The PDK used here is ASAP7 with modified .lib files: the timing, capacitance and power values were changed, while the .lef, .gds and wire RC files are unchanged. All results below are for the modified .lib, and differ from what the original PDK gives.

### src/rtl/fcpu_cram_rd_arbiter_pkg.sv
// Shared types and constants for the code-RAM read-port arbiter.
package fcpu_cram_rd_arbiter_pkg;

  localparam int CRAM_ID_W   = 4;
  localparam int CRAM_DATA_W = 32;

  typedef enum logic [1:0] {
    ARB_IDLE,
    ARB_ADDR,
    ARB_DATA
  } arb_state_t;

  // Two-way round-robin pick: 0 selects m0, 1 selects m1.
  // On contention the master that was not served last wins.
  function automatic logic rr_pick(input logic req0, input logic req1, input logic last);
    return (req0 && req1) ? ~last : req1;
  endfunction

endpackage

### src/rtl/fcpu_cram_rd_arbiter_if.sv
// AXI4 read address/data channel bundle used on both sides of the arbiter.
interface fcpu_cram_rd_arbiter_if
  import fcpu_cram_rd_arbiter_pkg::*;
#(
  parameter int ID_W   = CRAM_ID_W,
  parameter int ADDR_W = 32,
  parameter int DATA_W = CRAM_DATA_W
) ();

  logic [ID_W-1:0]   arid;
  logic [ADDR_W-1:0] araddr;
  logic [7:0]        arlen;
  logic [2:0]        arsize;
  logic [1:0]        arburst;
  logic              arlock;
  logic [3:0]        arcache;
  logic [2:0]        arprot;
  logic [3:0]        arqos;
  logic              arvalid;
  logic              arready;

  logic [ID_W-1:0]   rid;
  logic [DATA_W-1:0] rdata;
  logic [1:0]        rresp;
  logic              rlast;
  logic              rvalid;
  logic              rready;

  modport master (
    output arid, araddr, arlen, arsize, arburst, arlock, arcache, arprot, arqos, arvalid,
    input  arready,
    input  rid, rdata, rresp, rlast, rvalid,
    output rready
  );

  modport slave (
    input  arid, araddr, arlen, arsize, arburst, arlock, arcache, arprot, arqos, arvalid,
    output arready,
    output rid, rdata, rresp, rlast, rvalid,
    input  rready
  );

endinterface

### src/rtl/fcpu_cram_rd_arbiter.sv
// Shares the single code-RAM AXI read port between instruction fetch (m0)
// and data load (m1). One whole burst is granted at a time, masters alternate
// under contention, and only one transaction is ever outstanding.
module fcpu_cram_rd_arbiter
  import fcpu_cram_rd_arbiter_pkg::*;
#(
  parameter int ID_W   = CRAM_ID_W,
  parameter int ADDR_W = 32,
  parameter int DATA_W = CRAM_DATA_W
) (
  input  logic              clk,
  input  logic              rst,
  fcpu_cram_rd_arbiter_if.slave  m0,
  fcpu_cram_rd_arbiter_if.slave  m1,
  fcpu_cram_rd_arbiter_if.master s
);

  arb_state_t state, next_state;
  logic       g, next_g;
  logic       lg, next_lg;

  logic [ID_W-1:0]   ar_id;
  logic [ADDR_W-1:0] ar_addr;
  logic [7:0]        ar_len;
  logic [2:0]        ar_size;
  logic [1:0]        ar_burst;
  logic              ar_valid;
  logic              r_ready;
  logic [ID_W-1:0]   r_id;
  logic [DATA_W-1:0] r_data;

  // The masters' lock/cache/prot/qos hints are not forwarded; the RAM ignores them.
  logic unused_ok;
  assign unused_ok = ^{m0.arlock, m0.arcache, m0.arprot, m0.arqos,
                       m1.arlock, m1.arcache, m1.arprot, m1.arqos};

  // State, grant and last-served registers; lg starts at m1 so m0 wins the first tie.
  always_ff @(posedge clk or posedge rst) begin
    if (rst) begin
      state <= ARB_IDLE;
      g     <= 1'b0;
      lg    <= 1'b1;
    end else begin
      state <= next_state;
      g     <= next_g;
      lg    <= next_lg;
    end
  end

  // Arbitrate only in idle, then walk the burst through address and data phases.
  always_comb begin
    next_state = state;
    next_g     = g;
    next_lg    = lg;
    case (state)
      ARB_IDLE: begin
        if (m0.arvalid || m1.arvalid) begin
          next_g     = rr_pick(m0.arvalid, m1.arvalid, lg);
          next_state = ARB_ADDR;
        end
      end
      ARB_ADDR: begin
        if (ar_valid && s.arready) begin
          next_state = ARB_DATA;
        end
      end
      ARB_DATA: begin
        if (s.rvalid && r_ready && s.rlast) begin
          next_lg    = g;
          next_state = ARB_IDLE;
        end
      end
      default: next_state = ARB_IDLE;
    endcase
  end

  // Address channel: the granted master's request is steered to the slave, valid only in ARB_ADDR.
  always_comb begin
    ar_id    = g ? m1.arid    : m0.arid;
    ar_addr  = g ? m1.araddr  : m0.araddr;
    ar_len   = g ? m1.arlen   : m0.arlen;
    ar_size  = g ? m1.arsize  : m0.arsize;
    ar_burst = g ? m1.arburst : m0.arburst;
    ar_valid = (state == ARB_ADDR) && (g ? m1.arvalid : m0.arvalid);
  end

  assign s.arid    = ar_id;
  assign s.araddr  = ar_addr;
  assign s.arlen   = ar_len;
  assign s.arsize  = ar_size;
  assign s.arburst = ar_burst;
  assign s.arvalid = ar_valid;
  assign s.arlock  = 1'b0;
  assign s.arcache = 4'd0;
  assign s.arprot  = 3'd0;
  assign s.arqos   = 4'd0;

  assign m0.arready = (state == ARB_ADDR) && !g && s.arready;
  assign m1.arready = (state == ARB_ADDR) &&  g && s.arready;

  // Data channel: payload fans out to both masters; only the granted one sees valid, and only its ready reaches the slave.
  always_comb begin
    r_id    = s.rid;
    r_data  = s.rdata;
    r_ready = (state == ARB_DATA) && (g ? m1.rready : m0.rready);
  end

  assign s.rready = r_ready;

  assign m0.rid    = r_id;
  assign m0.rdata  = r_data;
  assign m0.rresp  = s.rresp;
  assign m0.rlast  = s.rlast;
  assign m0.rvalid = (state == ARB_DATA) && !g && s.rvalid;

  assign m1.rid    = r_id;
  assign m1.rdata  = r_data;
  assign m1.rresp  = s.rresp;
  assign m1.rlast  = s.rlast;
  assign m1.rvalid = (state == ARB_DATA) &&  g && s.rvalid;

endmodule

### src/flat_wrapper.sv
// flat-port wrapper written by rule: the top's interface ports become plain ports
module fcpu_cram_rd_arbiter_flat import fcpu_cram_rd_arbiter_pkg::*;
#(
  parameter int ID_W   = CRAM_ID_W,
  parameter int ADDR_W = 32,
  parameter int DATA_W = CRAM_DATA_W
)
  (clk, rst, m0_arid, m0_araddr, m0_arlen, m0_arsize, m0_arburst, m0_arlock, m0_arcache, m0_arprot, m0_arqos, m0_arvalid, m0_arready, m0_rid, m0_rdata, m0_rresp, m0_rlast, m0_rvalid, m0_rready, m1_arid, m1_araddr, m1_arlen, m1_arsize, m1_arburst, m1_arlock, m1_arcache, m1_arprot, m1_arqos, m1_arvalid, m1_arready, m1_rid, m1_rdata, m1_rresp, m1_rlast, m1_rvalid, m1_rready, s_arid, s_araddr, s_arlen, s_arsize, s_arburst, s_arlock, s_arcache, s_arprot, s_arqos, s_arvalid, s_arready, s_rid, s_rdata, s_rresp, s_rlast, s_rvalid, s_rready);
  fcpu_cram_rd_arbiter_if #(.ID_W(ID_W), .ADDR_W(ADDR_W), .DATA_W(DATA_W)) m0_i ();
  fcpu_cram_rd_arbiter_if #(.ID_W(ID_W), .ADDR_W(ADDR_W), .DATA_W(DATA_W)) m1_i ();
  fcpu_cram_rd_arbiter_if #(.ID_W(ID_W), .ADDR_W(ADDR_W), .DATA_W(DATA_W)) s_i ();
  input  logic clk;
  input  logic rst;
  input wire logic [$bits(m0_i.arid)-1:0] m0_arid;
  input wire logic [$bits(m0_i.araddr)-1:0] m0_araddr;
  input wire logic [$bits(m0_i.arlen)-1:0] m0_arlen;
  input wire logic [$bits(m0_i.arsize)-1:0] m0_arsize;
  input wire logic [$bits(m0_i.arburst)-1:0] m0_arburst;
  input wire logic [$bits(m0_i.arlock)-1:0] m0_arlock;
  input wire logic [$bits(m0_i.arcache)-1:0] m0_arcache;
  input wire logic [$bits(m0_i.arprot)-1:0] m0_arprot;
  input wire logic [$bits(m0_i.arqos)-1:0] m0_arqos;
  input wire logic [$bits(m0_i.arvalid)-1:0] m0_arvalid;
  output wire logic [$bits(m0_i.arready)-1:0] m0_arready;
  output wire logic [$bits(m0_i.rid)-1:0] m0_rid;
  output wire logic [$bits(m0_i.rdata)-1:0] m0_rdata;
  output wire logic [$bits(m0_i.rresp)-1:0] m0_rresp;
  output wire logic [$bits(m0_i.rlast)-1:0] m0_rlast;
  output wire logic [$bits(m0_i.rvalid)-1:0] m0_rvalid;
  input wire logic [$bits(m0_i.rready)-1:0] m0_rready;
  input wire logic [$bits(m1_i.arid)-1:0] m1_arid;
  input wire logic [$bits(m1_i.araddr)-1:0] m1_araddr;
  input wire logic [$bits(m1_i.arlen)-1:0] m1_arlen;
  input wire logic [$bits(m1_i.arsize)-1:0] m1_arsize;
  input wire logic [$bits(m1_i.arburst)-1:0] m1_arburst;
  input wire logic [$bits(m1_i.arlock)-1:0] m1_arlock;
  input wire logic [$bits(m1_i.arcache)-1:0] m1_arcache;
  input wire logic [$bits(m1_i.arprot)-1:0] m1_arprot;
  input wire logic [$bits(m1_i.arqos)-1:0] m1_arqos;
  input wire logic [$bits(m1_i.arvalid)-1:0] m1_arvalid;
  output wire logic [$bits(m1_i.arready)-1:0] m1_arready;
  output wire logic [$bits(m1_i.rid)-1:0] m1_rid;
  output wire logic [$bits(m1_i.rdata)-1:0] m1_rdata;
  output wire logic [$bits(m1_i.rresp)-1:0] m1_rresp;
  output wire logic [$bits(m1_i.rlast)-1:0] m1_rlast;
  output wire logic [$bits(m1_i.rvalid)-1:0] m1_rvalid;
  input wire logic [$bits(m1_i.rready)-1:0] m1_rready;
  output wire logic [$bits(s_i.arid)-1:0] s_arid;
  output wire logic [$bits(s_i.araddr)-1:0] s_araddr;
  output wire logic [$bits(s_i.arlen)-1:0] s_arlen;
  output wire logic [$bits(s_i.arsize)-1:0] s_arsize;
  output wire logic [$bits(s_i.arburst)-1:0] s_arburst;
  output wire logic [$bits(s_i.arlock)-1:0] s_arlock;
  output wire logic [$bits(s_i.arcache)-1:0] s_arcache;
  output wire logic [$bits(s_i.arprot)-1:0] s_arprot;
  output wire logic [$bits(s_i.arqos)-1:0] s_arqos;
  output wire logic [$bits(s_i.arvalid)-1:0] s_arvalid;
  input wire logic [$bits(s_i.arready)-1:0] s_arready;
  input wire logic [$bits(s_i.rid)-1:0] s_rid;
  input wire logic [$bits(s_i.rdata)-1:0] s_rdata;
  input wire logic [$bits(s_i.rresp)-1:0] s_rresp;
  input wire logic [$bits(s_i.rlast)-1:0] s_rlast;
  input wire logic [$bits(s_i.rvalid)-1:0] s_rvalid;
  output wire logic [$bits(s_i.rready)-1:0] s_rready;
  assign m0_i.arid = m0_arid;
  assign m0_i.araddr = m0_araddr;
  assign m0_i.arlen = m0_arlen;
  assign m0_i.arsize = m0_arsize;
  assign m0_i.arburst = m0_arburst;
  assign m0_i.arlock = m0_arlock;
  assign m0_i.arcache = m0_arcache;
  assign m0_i.arprot = m0_arprot;
  assign m0_i.arqos = m0_arqos;
  assign m0_i.arvalid = m0_arvalid;
  assign m0_arready = m0_i.arready;
  assign m0_rid = m0_i.rid;
  assign m0_rdata = m0_i.rdata;
  assign m0_rresp = m0_i.rresp;
  assign m0_rlast = m0_i.rlast;
  assign m0_rvalid = m0_i.rvalid;
  assign m0_i.rready = m0_rready;
  assign m1_i.arid = m1_arid;
  assign m1_i.araddr = m1_araddr;
  assign m1_i.arlen = m1_arlen;
  assign m1_i.arsize = m1_arsize;
  assign m1_i.arburst = m1_arburst;
  assign m1_i.arlock = m1_arlock;
  assign m1_i.arcache = m1_arcache;
  assign m1_i.arprot = m1_arprot;
  assign m1_i.arqos = m1_arqos;
  assign m1_i.arvalid = m1_arvalid;
  assign m1_arready = m1_i.arready;
  assign m1_rid = m1_i.rid;
  assign m1_rdata = m1_i.rdata;
  assign m1_rresp = m1_i.rresp;
  assign m1_rlast = m1_i.rlast;
  assign m1_rvalid = m1_i.rvalid;
  assign m1_i.rready = m1_rready;
  assign s_arid = s_i.arid;
  assign s_araddr = s_i.araddr;
  assign s_arlen = s_i.arlen;
  assign s_arsize = s_i.arsize;
  assign s_arburst = s_i.arburst;
  assign s_arlock = s_i.arlock;
  assign s_arcache = s_i.arcache;
  assign s_arprot = s_i.arprot;
  assign s_arqos = s_i.arqos;
  assign s_arvalid = s_i.arvalid;
  assign s_i.arready = s_arready;
  assign s_i.rid = s_rid;
  assign s_i.rdata = s_rdata;
  assign s_i.rresp = s_rresp;
  assign s_i.rlast = s_rlast;
  assign s_i.rvalid = s_rvalid;
  assign s_rready = s_i.rready;
  fcpu_cram_rd_arbiter #(.ID_W(ID_W), .ADDR_W(ADDR_W), .DATA_W(DATA_W)) u_core (.clk(clk), .rst(rst), .m0(m0_i), .m1(m1_i), .s(s_i));
endmodule
### config.mk
export PLATFORM = asap7
export DESIGN_NAME = fcpu_cram_rd_arbiter_flat
export DESIGN_NICKNAME = d
export VERILOG_FILES = /design/src/rtl/fcpu_cram_rd_arbiter_pkg.sv /design/src/rtl/fcpu_cram_rd_arbiter_if.sv /design/src/rtl/fcpu_cram_rd_arbiter.sv /design/src/flat_wrapper.sv
export SDC_FILE = /design/constraint.sdc
export NUM_CORES = 1
export LEC_CHECK = 0
export BUFFER_PORTS_ARGS = -buffer_cell BUFx2_ASAP7_75t_R
export CAP_MARGIN = 20
export CORE_MARGIN = 1.2
export CORE_UTILIZATION = 25
export CORNER = WC
export CTS_CLUSTER_SIZE = 28
export DETAILED_ROUTE_END_ITERATION = 12
export MAX_ROUTING_LAYER = M5
export PLACE_DENSITY_LB_ADDON = 0.25
export SYNTH_ARGS = -nofsm -noshare
export SYNTH_HDL_FRONTEND = slang
export SYNTH_SLANG_ARGS = --single-unit
export WC_NLDM_LIB_FILES = /design/modified/asap7sc7p5t_AO_RVT_SS_nldm_211120.lib /design/modified/asap7sc7p5t_INVBUF_RVT_SS_nldm_220122.lib /design/modified/asap7sc7p5t_OA_RVT_SS_nldm_211120.lib /design/modified/asap7sc7p5t_SIMPLE_RVT_SS_nldm_211120.lib /design/modified/asap7sc7p5t_SEQ_RVT_SS_nldm_220123.lib
### constraint.sdc
# times in ps, capacitances in fF
create_clock -name clk -period 240 [get_ports clk]
set_input_delay 60 -clock clk [delete_from_list [all_inputs] [get_ports clk]]
set_output_delay 60 -clock clk [all_outputs]
set_load 3 [all_outputs]
### asap7_excerpts/config.mk
# Some lines of asap7/config.mk
# The design's config.mk overrides what is set with ?=.
export DONT_USE_CELLS          = *x1p*_ASAP7* *xp*_ASAP7*
export DONT_USE_CELLS          += SDF* ICG*
export PLACE_DENSITY ?= 0.60
export MIN_ROUTING_LAYER       ?= M2
export MIN_CLK_ROUTING_LAYER   ?= M4
export MAX_ROUTING_LAYER       ?= M7
### asap7_excerpts/tech.lef
# Some lines of asap7/lef/asap7_tech_1x_201209.lef
LAYER M2
  TYPE ROUTING ;
  DIRECTION HORIZONTAL ;
  WIDTH 0.018 ;
  PITCH 0.045 0.036 ;
END M2
LAYER M3
  TYPE ROUTING ;
  DIRECTION VERTICAL ;
  PITCH 0.036 ;
  WIDTH 0.018 ;
END M3
LAYER M4
  TYPE ROUTING ;
  DIRECTION HORIZONTAL ;
  PITCH 0.048 ;
  WIDTH 0.024 ;
END M4
LAYER M5
  TYPE ROUTING ;
  DIRECTION VERTICAL ;
  PITCH 0.048 ;
  WIDTH 0.024 ;
END M5
LAYER M6
  TYPE ROUTING ;
  DIRECTION HORIZONTAL ;
  PITCH 0.064 ;
  WIDTH 0.032 ;
END M6
LAYER M7
  TYPE ROUTING ;
  DIRECTION VERTICAL ;
  PITCH 0.064 ;
  WIDTH 0.032 ;
  TYPE ROUTING ;
  DIRECTION VERTICAL ;
END M7
# Some lines of asap7/lef/asap7sc7p5t_28_R_1x_220121a.lef
SITE asap7sc7p5t
  CLASS CORE ;
  SIZE 0.054 BY 0.270 ;
END asap7sc7p5t
### asap7_excerpts/setRC.tcl
# Some lines of asap7/setRC.tcl
# Resistance in kohm and capacitance in fF, per um of wire. Final timing uses extracted values instead.
set_layer_rc -layer M2 -resistance 4.62311E-02 -capacitance 1.84542E-01
set_layer_rc -layer M3 -resistance 3.63251E-02 -capacitance 1.53955E-01
set_layer_rc -layer M4 -resistance 2.03083E-02 -capacitance 1.89434E-01
set_layer_rc -layer M5 -resistance 1.93005E-02 -capacitance 1.71593E-01
set_layer_rc -layer M6 -resistance 1.18619E-02 -capacitance 1.76146E-01
set_layer_rc -layer M7 -resistance 1.25311E-02 -capacitance 1.47030E-01
set_wire_rc -signal -resistance 3.23151E-02 -capacitance 1.73323E-01
set_wire_rc -clock -resistance 5.13971E-02 -capacitance 1.44549E-01
### asap7_excerpts/modified/cells.lib
/* modified .lib: these are not the original PDK's values */
/* Excerpt of the modified library that the flow read. Cells: for some kinds of gate, the type with
   the most instances after synthesis of the first run. It also covers part of the worst setup path
   after synthesis of the first run. Delay tables are given for some arcs of that path, cut to the
   rows and columns near its slews and loads. Where several tables fit an arc's edges, the slowest
   sets its delay; tables that set no delay on this path are left out. Further tables are examples,
   with their first few index points only. All files have the units and conditions of the first.
   Other cells, attributes and tables are omitted. */
/* /design/modified/asap7sc7p5t_AO_RVT_SS_nldm_211120.lib (modified) */
library (asap7sc7p5t_AO_RVT_SS_nldm_211120) {
  delay_model : table_lookup;
  capacitive_load_unit (1,ff);
  leakage_power_unit : "1pW";
  time_unit : "1ps";
  voltage_unit : "1V";
  input_threshold_pct_fall : 50;
  input_threshold_pct_rise : 50;
  nom_voltage : 0.63;
  output_threshold_pct_fall : 50;
  output_threshold_pct_rise : 50;
  slew_lower_threshold_pct_fall : 10;
  slew_lower_threshold_pct_rise : 10;
  slew_upper_threshold_pct_fall : 90;
  slew_upper_threshold_pct_rise : 90;
  lu_table_template (delay_template_7x7_x1) {
    variable_1 : input_net_transition;
    variable_2 : total_output_net_capacitance;
  }
  power_lut_template (power_template_7x7_x1) {
    variable_1 : input_transition_time;
    variable_2 : total_output_net_capacitance;
  }
  cell (AO21x1_ASAP7_75t_R) {
    area : 0.08748;
    leakage_power () {
      value : 941.386;
    }
    pin (Y) {
      direction : output;
      function : "(A1 * A2) + (B)";
      timing () {
        related_pin : "B";
        timing_sense : positive_unate;
        timing_type : combinational;
        when : "(!A1 * A2)";
        cell_fall (delay_template_7x7_x1) {
          index_1 ("5, 10");
          index_2 ("1.44, 2.88, 5.76, 11.52");
          values ( \
            "26.587, 32.4581, 43.1787, 63.952", \
            "27.5118, 33.3827, 44.107, 64.8829" \
          );
        }
      }
      internal_power () {
        related_pin : "B";
        when : "(!A1 * !A2)";
        rise_power (power_template_7x7_x1) {
          index_1 ("5, 10");
          index_2 ("0.72, 1.44, 2.88");
          values ( \
            "0.0883471, 0.0912453, 0.0934602", \
            "0.085788, 0.0887983, 0.0912225" \
          );
        }
      }
    }
    pin (A1) {
      direction : input;
      capacitance : 0.581392;
      rise_capacitance : 0.581392;
      fall_capacitance : 0.572978;
    }
    pin (A2) {
      direction : input;
      capacitance : 0.596925;
      rise_capacitance : 0.596656;
      fall_capacitance : 0.596925;
    }
    pin (B) {
      direction : input;
      capacitance : 0.597929;
      rise_capacitance : 0.593635;
      fall_capacitance : 0.597929;
    }
  }
}
/* /design/modified/asap7sc7p5t_INVBUF_RVT_SS_nldm_220122.lib (modified) */
library (asap7sc7p5t_INVBUF_RVT_SS_nldm_211120) {
  lu_table_template (delay_template_7x7_x1) {
    variable_1 : input_net_transition;
    variable_2 : total_output_net_capacitance;
  }
  power_lut_template (power_template_7x7_x1) {
    variable_1 : input_transition_time;
    variable_2 : total_output_net_capacitance;
  }
  cell (BUFx2_ASAP7_75t_R) {
    area : 0.0729;
    leakage_power () {
      value : 980.668;
    }
    pin (Y) {
      direction : output;
      function : "A";
      timing () {
        related_pin : "A";
        timing_sense : positive_unate;
        timing_type : combinational;
        cell_fall (delay_template_7x7_x1) {
          index_1 ("5, 10, 20, 40");
          index_2 ("2.88, 5.76, 11.52");
          values ( \
            "25.2231, 31.3848, 42.6649", \
            "26.5, 32.6705, 43.962", \
            "29.3335, 35.4956, 46.8072", \
            "34.8235, 40.9612, 52.1554" \
          );
        }
      }
      internal_power () {
        related_pin : "A";
        rise_power (power_template_7x7_x1) {
          index_1 ("5, 10, 20");
          index_2 ("1.44, 2.88");
          values ( \
            "0.101331, 0.105947", \
            "0.0999303, 0.104391", \
            "0.0968482, 0.100628" \
          );
        }
      }
    }
    pin (A) {
      direction : input;
      capacitance : 0.622995;
      rise_capacitance : 0.622995;
      fall_capacitance : 0.622841;
    }
  }
  cell (BUFx6f_ASAP7_75t_R) {
    area : 0.1458;
    pin (Y) {
      direction : output;
      function : "A";
      timing () {
        related_pin : "A";
        timing_sense : positive_unate;
        timing_type : combinational;
        cell_fall (delay_template_7x7_x1) {
          index_1 ("40, 80");
          index_2 ("5.76, 11.52");
          values ( \
            "30.495, 34.8755", \
            "38.5978, 43.2396" \
          );
        }
      }
    }
    pin (A) {
      direction : input;
      capacitance : 1.37667;
      rise_capacitance : 1.37667;
      fall_capacitance : 1.37516;
    }
  }
  cell (INVx1_ASAP7_75t_R) {
    area : 0.04374;
    leakage_power () {
      value : 664.729;
    }
    pin (Y) {
      direction : output;
      function : "!A";
      timing () {
        related_pin : "A";
        timing_sense : negative_unate;
        timing_type : combinational;
        cell_rise (delay_template_7x7_x1) {
          index_1 ("5, 10");
          index_2 ("0.72, 1.44");
          values ( \
            "5.86226, 8.62775", \
            "6.90625, 9.69081" \
          );
        }
      }
    }
    pin (A) {
      direction : input;
      capacitance : 0.654006;
      rise_capacitance : 0.654006;
      fall_capacitance : 0.653267;
    }
  }
}
/* /design/modified/asap7sc7p5t_OA_RVT_SS_nldm_211120.lib (modified) */
library (asap7sc7p5t_OA_RVT_SS_nldm_211120) {
  lu_table_template (delay_template_7x7_x1) {
    variable_1 : input_net_transition;
    variable_2 : total_output_net_capacitance;
  }
  cell (OA211x2_ASAP7_75t_R) {
    area : 0.11664;
    leakage_power () {
      value : 1144.81;
    }
    pin (Y) {
      direction : output;
      function : "(A1 * B * C) + (A2 * B * C)";
      timing () {
        related_pin : "A1";
        timing_sense : positive_unate;
        timing_type : combinational;
        cell_rise (delay_template_7x7_x1) {
          index_1 ("5, 10");
          index_2 ("1.44, 2.88");
          values ( \
            "27.9971, 32.8252", \
            "29.0238, 33.8401" \
          );
        }
      }
    }
    pin (A1) {
      direction : input;
      capacitance : 0.50682;
      rise_capacitance : 0.50406;
      fall_capacitance : 0.50682;
    }
    pin (A2) {
      direction : input;
      capacitance : 0.539171;
      rise_capacitance : 0.539171;
      fall_capacitance : 0.538667;
    }
    pin (B) {
      direction : input;
      capacitance : 0.408735;
      rise_capacitance : 0.408735;
      fall_capacitance : 0.403127;
    }
    pin (C) {
      direction : input;
      capacitance : 0.420175;
      rise_capacitance : 0.420175;
      fall_capacitance : 0.412461;
    }
  }
}
/* /design/modified/asap7sc7p5t_SIMPLE_RVT_SS_nldm_211120.lib (modified) */
library (asap7sc7p5t_SIMPLE_RVT_SS_nldm_211120) {
  lu_table_template (delay_template_7x7_x1) {
    variable_1 : input_net_transition;
    variable_2 : total_output_net_capacitance;
  }
  power_lut_template (power_template_7x7_x1) {
    variable_1 : input_transition_time;
    variable_2 : total_output_net_capacitance;
  }
  cell (AND2x2_ASAP7_75t_R) {
    area : 0.08748;
    leakage_power () {
      value : 1626.09;
    }
    pin (Y) {
      direction : output;
      function : "(A * B)";
      timing () {
        related_pin : "A";
        timing_sense : positive_unate;
        timing_type : combinational;
        cell_fall (delay_template_7x7_x1) {
          index_1 ("20, 40");
          index_2 ("1.44, 2.88");
          values ( \
            "23.3853, 26.5689", \
            "28.3486, 31.5203" \
          );
        }
      }
      internal_power () {
        related_pin : "B";
        rise_power (power_template_7x7_x1) {
          index_1 ("5, 10, 20");
          index_2 ("1.44, 2.88, 5.76");
          values ( \
            "0.0874742, 0.0912857, 0.0946707", \
            "0.0864045, 0.0899634, 0.093441", \
            "0.0841674, 0.0874635, 0.0907471" \
          );
        }
      }
    }
    pin (A) {
      direction : input;
      capacitance : 0.380372;
      rise_capacitance : 0.380372;
      fall_capacitance : 0.371581;
    }
    pin (B) {
      direction : input;
      capacitance : 0.41683;
      rise_capacitance : 0.416405;
      fall_capacitance : 0.41683;
    }
  }
  cell (NAND3x1_ASAP7_75t_R) {
    area : 0.16038;
    leakage_power () {
      value : 698.62;
    }
    pin (Y) {
      direction : output;
      function : "(!A) + (!B) + (!C)";
      timing () {
        related_pin : "A";
        timing_sense : negative_unate;
        timing_type : combinational;
        cell_rise (delay_template_7x7_x1) {
          index_1 ("5, 10");
          index_2 ("0.72, 1.44");
          values ( \
            "12.9474, 17.5628", \
            "14.2784, 18.815" \
          );
        }
      }
    }
    pin (A) {
      direction : input;
      capacitance : 1.19325;
      rise_capacitance : 1.19216;
      fall_capacitance : 1.19325;
    }
    pin (B) {
      direction : input;
      capacitance : 1.1594;
      rise_capacitance : 1.1594;
      fall_capacitance : 1.11599;
    }
    pin (C) {
      direction : input;
      capacitance : 1.10809;
      rise_capacitance : 1.10809;
      fall_capacitance : 1.05617;
    }
  }
  cell (NOR3x1_ASAP7_75t_R) {
    area : 0.16038;
    leakage_power () {
      value : 1368.34;
    }
    pin (Y) {
      direction : output;
      function : "(!A * !B * !C)";
      timing () {
        related_pin : "A";
        timing_sense : negative_unate;
        timing_type : combinational;
        cell_rise (delay_template_7x7_x1) {
          index_1 ("5, 10");
          index_2 ("0.72, 1.44");
          values ( \
            "13.7573, 18.5245", \
            "14.8124, 19.6312" \
          );
        }
      }
    }
    pin (A) {
      direction : input;
      capacitance : 1.57055;
      rise_capacitance : 1.57055;
      fall_capacitance : 1.56458;
    }
    pin (B) {
      direction : input;
      capacitance : 1.52241;
      rise_capacitance : 1.47677;
      fall_capacitance : 1.52241;
    }
    pin (C) {
      direction : input;
      capacitance : 1.46511;
      rise_capacitance : 1.41053;
      fall_capacitance : 1.46511;
    }
  }
  cell (OR4x1_ASAP7_75t_R) {
    area : 0.10206;
    leakage_power () {
      value : 516.475;
    }
    pin (Y) {
      direction : output;
      function : "(A) + (B) + (C) + (D)";
      timing () {
        related_pin : "A";
        timing_sense : positive_unate;
        timing_type : combinational;
        cell_rise (delay_template_7x7_x1) {
          index_1 ("5, 10, 20");
          index_2 ("0.72, 1.44");
          values ( \
            "16.6266, 20.8354", \
            "18.2428, 22.4525", \
            "21.2924, 25.5108" \
          );
        }
      }
    }
    pin (A) {
      direction : input;
      capacitance : 0.675865;
      rise_capacitance : 0.675865;
      fall_capacitance : 0.672427;
    }
    pin (B) {
      direction : input;
      capacitance : 0.622054;
      rise_capacitance : 0.614247;
      fall_capacitance : 0.622054;
    }
    pin (C) {
      direction : input;
      capacitance : 0.617141;
      rise_capacitance : 0.607495;
      fall_capacitance : 0.617141;
    }
    pin (D) {
      direction : input;
      capacitance : 0.640434;
      rise_capacitance : 0.628655;
      fall_capacitance : 0.640434;
    }
  }
  cell (TIEHIx1_ASAP7_75t_R) {
    area : 0.04374;
    leakage_power () {
      value : 0.959242;
    }
    pin (H) {
      direction : output;
      function : "1";
    }
  }
}
/* /design/modified/asap7sc7p5t_SEQ_RVT_SS_nldm_220123.lib (modified) */
library (asap7sc7p5t_SEQ_RVT_SS_nldm_220123) {
  lu_table_template (delay_template_7x7) {
    variable_1 : input_net_transition;
    variable_2 : total_output_net_capacitance;
  }
  cell (DFFASRHQNx1_ASAP7_75t_R) {
    area : 0.37908;
    leakage_power () {
      value : 3483.82;
    }
    pin (QN) {
      direction : output;
      function : "IQN";
      timing () {
        related_pin : "CLK";
        timing_sense : non_unate;
        timing_type : rising_edge;
        cell_fall (delay_template_7x7) {
          index_1 ("5, 10, 20");
          index_2 ("1.44, 2.88");
          values ( \
            "97.7713, 113.244", \
            "99.7912, 115.268", \
            "103.8, 119.282" \
          );
        }
      }
    }
    pin (CLK) {
      direction : input;
      capacitance : 0.412283;
      rise_capacitance : 0.412283;
      fall_capacitance : 0.411726;
    }
    pin (D) {
      direction : input;
      capacitance : 0.50142;
      rise_capacitance : 0.50142;
      fall_capacitance : 0.495608;
    }
    pin (RESETN) {
      direction : input;
      capacitance : 0.668824;
      rise_capacitance : 0.668824;
      fall_capacitance : 0.666013;
    }
    pin (SETN) {
      direction : input;
      capacitance : 0.975089;
      rise_capacitance : 0.975089;
      fall_capacitance : 0.974605;
    }
    ff (IQN,IQNN) {
      clear : "!SETN";
      clocked_on : "CLK";
      next_state : "!D";
      preset : "!RESETN";
    }
  }
}
# results with the modified .lib
After elaboration in Yosys (flattened, before gate mapping)
Cells that the tools add are included.
{"block": "totals", "ff_bits": 4, "wordCells": 41, "out_inout_bits": 145}
{"block": "classes", "mux": 12, "n_reduce_logical": 20, "n_bitwise": 1, "eq_ne": 5}
{"operator": "32-bit 2-to-1 mux", "count": 1}
{"operator": "1-bit logical AND", "count": 14}
{"operator": "2-bit 2-to-1 mux", "count": 4}
{"operator": "8-bit 2-to-1 mux", "count": 1}
{"operator": "2-bit by 1-bit != test with 1-bit output (second input constant)", "count": 3}
{"operator": "2-bit case mux with 3 select lines", "count": 1}
{"operator": "4-bit 2-to-1 mux", "count": 1}
{"operator": "2-bit AND reduction", "count": 2}
{"operator": "1-bit 2-to-1 mux", "count": 3}
{"operator": "3-bit 2-to-1 mux", "count": 1}
{"operator": "3-bit AND reduction", "count": 1}
{"operator": "2-bit by 1-bit equality test with 1-bit output (second input constant)", "count": 1}
{"operator": "2-bit equality test (second input constant)", "count": 1}
{"operator": "2-bit logical NOT", "count": 1}
{"operator": "1-bit logical NOT", "count": 1}
{"operator": "1-bit logical OR", "count": 1}
{"operator": "1-bit NOT", "count": 1}

Longest topological paths before layout
Gate-level depths: netlist of the first run.
{"block": "logic_depth", "word_depth": 6, "depth_mapped": 5, "depth_no_buf": 4}

Worst setup path before layout of the first run
Ideal clock, no wire load.
{"block": "synth_path", "kind": "register to output", "start": "reg u_core.g", "end": "out s_araddr[15]", "t_required_ps": 180.0, "stages_incl_launch_ff": 5, "n_path_buf": 2, "arrival_ps": 222.3, "slack_ps": -42.3, "path_cell_list": "DFFASRHQNx1 > BUFx6f > BUFx2 > AND2x2 > AO21x1"}
{"block": "synth_between", "elab_chain_len": 1}
{"item": "start, declared", "line_no": "fcpu_cram_rd_arbiter.sv:19", "text": "logic g, next_g;"}
{"item": "start signal, assigned", "line_no": "fcpu_cram_rd_arbiter.sv:45", "text": "g <= next_g;"}
{"item": "32-bit 2-to-1 mux", "line_no": "fcpu_cram_rd_arbiter.sv:80", "text": "ar_addr = g ? m1.araddr : m0.araddr;"}
{"item": "end, declared", "line_no": "flat_wrapper.sv:49", "text": "output wire logic [$bits(s_i.araddr)-1:0] s_araddr;"}
No other way between the ends.

Final worst setup path of the first run
{"block": "layout_path", "start": "reg u_core.g", "end": "out s_arvalid"}
{"block": "layout_between", "elab_chain_len": 2}
{"item": "1-bit 2-to-1 mux", "line_no": "fcpu_cram_rd_arbiter.sv:84", "text": "ar_valid = (state == ARB_ADDR) && (g ? m1.arvalid : m0.arvalid);"}
{"item": "1-bit logical AND", "line_no": "fcpu_cram_rd_arbiter.sv:84"}
{"item": "end, declared", "line_no": "flat_wrapper.sv:57", "text": "output wire logic [$bits(s_i.arvalid)-1:0] s_arvalid;"}
No other way between the ends.

Cells and area after synthesis of the first run, for the excerpt's cell types
{"lib_cell": "BUFx2", "count": 100, "area_um2": 7.290}
{"lib_cell": "AND2x2", "count": 55, "area_um2": 4.811}
{"lib_cell": "AO21x1", "count": 51, "area_um2": 4.461}
{"lib_cell": "DFFASRHQNx1", "count": 4, "area_um2": 1.516}
{"lib_cell": "INVx1", "count": 4, "area_um2": 0.175}
{"lib_cell": "NAND3x1", "count": 1, "area_um2": 0.160}
{"lib_cell": "NOR3x1", "count": 1, "area_um2": 0.160}
{"lib_cell": "BUFx6f", "count": 1, "area_um2": 0.146}
{"lib_cell": "OA211x2", "count": 1, "area_um2": 0.117}
{"lib_cell": "OR4x1", "count": 1, "area_um2": 0.102}
{"lib_cell": "TIEHIx1", "count": 1, "area_um2": 0.044}
{"lib_cell": "other types (9)", "count": 14, "area_um2": 1.312}
{"lib_cell": "total", "count": 234, "area_um2": 20.295}

Worst setup path after synthesis of the first run, arc by arc
Ideal clock, no wire load.
{"block": "synth_path_start", "kind": "register to output", "launch_clock_arrival_ps": 0.0}
{"lib_cell": "DFFASRHQNx1", "arc": "CLK to QN", "edges": "rise to fall", "input_slew_ps": 0.0, "fanout": 2, "output_load_fF": 1.75, "arc_delay_ps": 99.0, "t_out_ps": 99.0}
{"lib_cell": "BUFx6f", "arc": "A to Y", "edges": "fall to fall", "input_slew_ps": 52.4, "fanout": 10, "output_load_fF": 8.25, "arc_delay_ps": 34.9, "t_out_ps": 134.0}
{"lib_cell": "BUFx2", "arc": "A to Y", "edges": "fall to fall", "input_slew_ps": 17.4, "fanout": 10, "output_load_fF": 4.68, "arc_delay_ps": 32.4, "t_out_ps": 166.4}
{"lib_cell": "AND2x2", "arc": "A to Y", "edges": "fall to fall", "input_slew_ps": 23.7, "fanout": 1, "output_load_fF": 0.60, "arc_delay_ps": 22.4, "t_out_ps": 188.9}
{"lib_cell": "AO21x1", "arc": "B to Y", "edges": "fall to fall", "input_slew_ps": 7.7, "fanout": 1, "output_load_fF": 3.00, "arc_delay_ps": 33.4, "t_out_ps": 222.3}
{"block": "synth_capture", "arrival_ps": 222.3, "t_required_ps": 180.0, "slack_ps": -42.3}

# results with the modified .lib
==> flow_summary.yaml, run 1 <==
run_status:
  status: "finished, violations left"
  violations: "negative setup slack"
cts:
  cts_root_buf: "BUFx2"
  h-tree-depth: 1
  path_clk_slew_ps: 10
  cts_tree: "built"
  clkSinkCount: 4
  cts_buffers: 3
  clk_latency_ps: 39
  clockBufferDepth: 2
drt:
  dr.pass1.iters: 3
  drt_iter0_drc: 23
  via_per_inst: 5.46
  num_vias: 2210
  avgRoutedWirePerCell_um: 1.90
  drc: 0
  finalWirelength_um: 768
  ant_nets: 0
floorplan:
  die_w_um: 11.4
  start_util_pct: 26.2
  rows: 32
  die_y_um: 11.4
  fp.coreArea_um2: 77.4
  die_area_um2: 130
  io-pin-count: 314
placement:
  place_congestion: 0.628
  port_buffers: 163
  dpl_cell_area_um2: 30.2
  hpwlAfterDp_um: 635
global_route:
  gr-total-overflow: 0
  grt_max_degree: 15
  grt.total_usage_pct: 8.78
  grt_pass1_vias: 2297
  grt_pass1_wl_um: 1170
finish:
  antennaDiodeCount: 0
  syn2layout_area_growth_pct: 72.1
  design_area_um2: 34.9
  final_nets: 512
  final_cell_mix: "BUFx2, AO21x2, BUFx3, AND2x2, BUFx6f"
  final_util_pct: 45.1
  drive_gt1_share_pct: 89.1
  mostFrequentLayoutCell: "BUFx2"
  nFillCells: 418
setup_path:
  cp-startpoint: "u_core.g"
  crit_path_end_kind: "primary output"
  cp.arrival_ps: 286
  start_kind: "flop"
  crit_family: "flip-flops"
  crit_fanout: 8
  cpPeakStageDelay_ps: 101
  critPathSlowestCell: "DFFASRHQNx1"
  critical_path_buf_inv_count: 4
  crit_type: "reg2out"
  r2r_end: "u_core.state[0]"
  cp.depth: 6
  critPathRequiredTime_ps: 180
  endpoint: "s_arvalid"
  worstReg2RegStart: "u_core.g"
  worst-r2r-setup-slack_ps: -93
  crit_chain: "BUFx3 > BUFx12f > INVx8 > AO21x1 > AND3x2 > BUFx6f"
  worst-r2r-cell-count: 8
timing:
  finalHoldViolations: 0
  setup_viol: 59
  slew_headroom_pct: 76.0
  rsz0062_at_grt: "true"
  worst_hold_slack_ps: 15.7
  slew_viol_final: 0
  worstMarginPinSlew_ps: 76.8
  post-route-min-period_ps: 346
  finalClockSkew_ps: 2.07
  max_freq_mhz: 2890
  fin_crit_sh_pct: 144
  fin_ws_ps: -106
  finalSetupTns_ps: -5750
synthesis:
  syn_area_um2: 20.3
  synthDominantCellAreaShare_pct: 35.9
  synth.avg_cell_area_um2: 0.0867
  postSynthCellCount: 234
  seq_area_frac_synth_pct: 7.47
  synth_area_leaders: "BUFx2, AND2x2, AO21x1, DFFASRHQNx1, AND3x1"
  synth-seq-cells: 4
  synth.largest_area_cell: "BUFx2"
  synth_cell_type_count: 20
  ys.warnings.count: 1
worst_hold_path:
  hp-class: "in2async"
power_and_ir_drop:
  p_leak_nw: 293
  peakVddDrop_mv: 3.30
  p_per_area_mw_per_mm2: 18200
job:
  drv_cap: 0
[worst min path at each step]
stage	slack, ps	startpoint	depth (start not counted)	to
final	16	rst	2	u_core.lg
after global routing	17	rst	2	u_core.lg
after CTS	15	rst	2	u_core.lg
after detailed placement	56	rst	2	u_core.lg
after global placement	56	rst	2	u_core.lg
after floorplan	32	rst	1	u_core.lg
[state kept, by name, summed over array words and instances (netlist names)]
signal and count:
u_core.g 1, u_core.lg 1, u_core.state 2
[worst reg2reg max path: stages, from the launching register on]
cell and delay [ps]:
DFFASRHQNx1 101, BUFx5 46, AND2x4 22, AO21x1 26, BUFx2 23, BUFx2 22, BUFx3 22, NAND3x1 14
AND3x1 25
[routing by layer]
layer  track usage (%)  routed length, um  up-vias
M3                10.1                261      208
M5                5.50                120        0
M1                   -                  -      862
M7                   -                  0        -
M2                13.8                271      930
M4                4.51                114      210
M6                   -                  0        0
[report_power, final]
part / total (mW) / leakage [nW] / switching [mW] / internal [mW]
clock: 0.0134 / 1.47 / 0.00614 / 0.00726
combinational: 0.599 / 283 / 0.288 / 0.310
sequential: 0.0229 / 8.70 / 0.00546 / 0.0175
total: 0.635 / 293 / 0.300 / 0.335
[synthesized netlist by cell type (all sizes together)]
master,n
AND2,55
AND3,5
AND4,1
AO21,51
AO32,1
AOI21,2
BUF,101
DFFASRHQN,4
INV,5
NAND2,1
NAND3,1
NOR2,1
NOR3,1
OA211,1
OR3,1
OR4,1
TIEHI,1
TIELO,1
[per-stage QoR]
| stage | total power, mW | cells | worst slack (ps) |
|---|---|---|---|
| 2_1_floorplan | 0.414 | 248 | -34.3 |
| 3_3_place_gp | 0.503 | 391 | -68.9 |
| 3_5_place_dp | 0.503 | 391 | -69.4 |
| 4_1_cts | 0.624 | 403 | -106 |
| 5_1_grt | 0.665 | 405 | -114 |
| 6_report | 0.635 | 405 | -106 |
[logic make-up (layout without fill, tap and decap cells)]
family,count (synthesis),count (layout),share of synthesized area (%)
compound gates,55,55,24.3
buf+inv,106,199,38.1
other cells,2,16,0.431
flops,4,4,7.47
simple gates,67,67,29.7
[final cells by class]
type                       count  area, um2  share of cell area [%]
tap                           64       1.87                    5.34
sequential                     4       1.52                    4.34
tie                           16      0.700                    2.00
timing repair buffer         190       17.3                    49.5
inverter                       5      0.335                   0.960
multi-input combinational    122       12.9                    37.0
clock buffer                   3      0.219                   0.626
timing repair inverter         1     0.0875                   0.250
[timing repair]
item	in CTS	in global routing
endpoints found under the setup margin	59	59
endpoints found under the hold margin	0	0
setup buffers	4	2
pin swaps	10	5
gates resized for setup	102	14
cloned	5	0
hold buffers	0	0
(Power assumes the default switching activity.)
==> run 2: changes to the inputs <==
--- a/config.mk
+++ b/config.mk
@@ -5,7 +5,7 @@
 export SDC_FILE = /design/constraint.sdc
 export NUM_CORES = 1
 export LEC_CHECK = 0
-export BUFFER_PORTS_ARGS = -buffer_cell BUFx2_ASAP7_75t_R
+export BUFFER_PORTS_ARGS = -buffer_cell BUFx3_ASAP7_75t_R
 export CAP_MARGIN = 20
 export CORE_MARGIN = 1.2
 export CORE_UTILIZATION = 25
@@ -14,6 +14,8 @@
 export DETAILED_ROUTE_END_ITERATION = 12
 export MAX_ROUTING_LAYER = M5
 export PLACE_DENSITY_LB_ADDON = 0.25
+export SKIP_CTS_REPAIR_TIMING = 1
+export SLEW_MARGIN = 10
 export SYNTH_ARGS = -nofsm -noshare
 export SYNTH_HDL_FRONTEND = slang
 export SYNTH_SLANG_ARGS = --single-unit
# results with the modified .lib
==> run 2 against run 1 <==
  * Power is 7.5% higher
  * The run still ends with negative setup slack unresolved
  * Sequential share of layout area shrank 0.41 points
  * Critical path type unchanged
  * Largest cell class unchanged
  * Clock skew is 0.65 ps higher
  * Sequential power decreased by 2%
  * Highest routed layer unchanged
  * Setup slack better by 0.74 ps
==> flow_summary.yaml, run 2 (same netlist as run 1, synthesis figures left out) <==
run_status:
  status: "finished, violations left"
  violations: "negative setup slack"
cts:
  cts_root_buf: "BUFx2"
  cts_tree: "built"
  clkSinkCount: 4
  h-tree-depth: 1
  path_clk_slew_ps: 14
  clockBufferDepth: 2
  clk_latency_ps: 41
  cts_buffers: 3
drt:
  drt_iter0_drc: 32
  dr.pass1.iters: 2
  ant_nets: 0
  finalWirelength_um: 762
  num_vias: 2219
  via_per_inst: 5.56
  drc: 0
  avgRoutedWirePerCell_um: 1.91
power_and_ir_drop:
  p_per_area_mw_per_mm2: 17700
  total_power_uw: 683
  comb_power_share_pct: 94.6
  p_leak_nw: 352
  p_int_uw: 374
  swShare_pct: 45.2
  peakVddDrop_mv: 4.20
  seq_power_share_pct: 3.3
  switchingPower_uw: 308
  power.clock.fraction_pct: 2.1
global_route:
  grt_pass1_vias: 2175
  gr-total-overflow: 0
  grt.total_usage_pct: 8.43
  grt_pass1_wl_um: 1120
  grt_max_degree: 18
timing:
  fin_crit_sh_pct: 144
  finalHoldViolations: 0
  finalClockSkew_ps: 2.71
  setup_viol: 58
  post-route-min-period_ps: 345
  slew_headroom_pct: 78.7
  rsz0062_at_grt: "true"
  fin_ws_ps: -105
  max_freq_mhz: 2900
  slew_viol_final: 0
  worstMarginPinSlew_ps: 68.0
setup_path:
  critPathRequiredTime_ps: 180
  start_kind: "flop"
  crit_chain: "BUFx5 > BUFx6f > AND2x2 > AO21x2 > BUFx6f"
  crit_fanout: 8
  cpPeakStageDelay_ps: 101
  crit_top_cell: "BUFx6f"
  cp.arrival_ps: 285
  crit_path_end_kind: "primary output"
  crit_family: "flip-flops"
  critPathSlowestCell: "DFFASRHQNx1"
  crit_type: "reg2out"
  critical_path_buf_inv_count: 3
floorplan:
  rows: 32
  die_area_um2: 130
  start_util_pct: 26.2
  io-pin-count: 314
  die_w_um: 11.4
  die_y_um: 11.4
  fp.coreArea_um2: 77.4
finish:
  final_cell_mix: "BUFx3, BUFx6f, AO21x2, AND2x4, AND2x2"
  largest_register: "u_core.state"
  nFillCells: 408
  largest_reg_flops: 2
  mostFrequentLayoutCell: "BUFx3"
  antennaDiodeCount: 0
  reg_top3: "u_core.state x2, u_core.g x1, u_core.lg x1"
  final_nets: 506
  syn2layout_area_growth_pct: 90.0
  drive_gt1_share_pct: 88.4
  design_area_um2: 38.6
placement:
  hpwlAfterDp_um: 664
  place_congestion: 0.564
  post-place-ws_ps: -63.4
  dpl_cell_area_um2: 32.8
  port_buffers: 163
job:
  drv_cap: 0
worst_hold_path:
  hp-class: "in2async"
## run 2: changes by cell type in the layout (fill, tap and decap cells not counted), moves of 5 or more
cell	change
BUFx4f	-5
AND2x2	-18
BUFx6f	+30
BUFx2	-110
BUFx3	+80
AND2x4	+18
## run 2: final cells by class
cell class                 count  area [um2]  share of cell area, %
clock buffer                   3       0.219                  0.567
inverter                       5       0.306                  0.794
multi-input combinational    122        13.9                   36.1
sequential                     4        1.52                   3.93
tap                           64        1.87                   4.84
tie                           16       0.700                   1.81
timing repair buffer         185        20.0                   52.0
## run 2: metrics by stage
step | hold WS, ps | cells | utilization (%) | setup TNS, ps
final | 11.2 | 399 | 49.8 | -5627
after global routing | 12.2 | 399 | 49.8 | -6027
after CTS | 11.2 | 396 | 42.7 | -5650
after detailed placement | 55.1 | 393 | 42.4 | -3209
after global placement | 54.3 | 393 | 42.4 | -3157
after floorplan | 31.6 | 248 | - | -1805
## run 2: path summary, 6_finish.rpt
check,cells past startpoint,startpoint,slack [ps],endpoint
min in group clk,2,m1_arvalid,40,u_core.g
max reg2reg,6,u_core.g,-46,u_core.state[0]
max,5,u_core.g,-105,s_arsize[1]
min,2,rst,11,u_core.lg
max in group asynchronous,2,rst,192,u_core.lg
min reg2reg,1,u_core.lg,88,u_core.lg
## run 2: per-layer routing
metal / track usage [%] / wire length [um] / vias up
M7: - / 0 / -
M6: - / 0 / 0
M5: 4.97 / 107 / 0
M4: 4.48 / 121 / 206
M3: 9.52 / 273 / 220
M2: 13.7 / 259 / 943
M1: - / - / 850
## run 2: power groups by stage
stage | combinational (mW) | sequential, mW | clock [mW]
floorplan | 0.388 | 0.0260 | 0
global placement | 0.521 | 0.0225 | 0
detailed placement | 0.521 | 0.0227 | 0
CTS | 0.522 | 0.0225 | 0.0145
global route | 0.673 | 0.0230 | 0.0152
finish | 0.646 | 0.0225 | 0.0144
## run 2: worst register-to-register path, delay by kind of cell, from the launching register on
family          cells  stage delay (ps)
compound gates      1               29
buf+inv             2               61
flops               1              101
simple gates        3               62
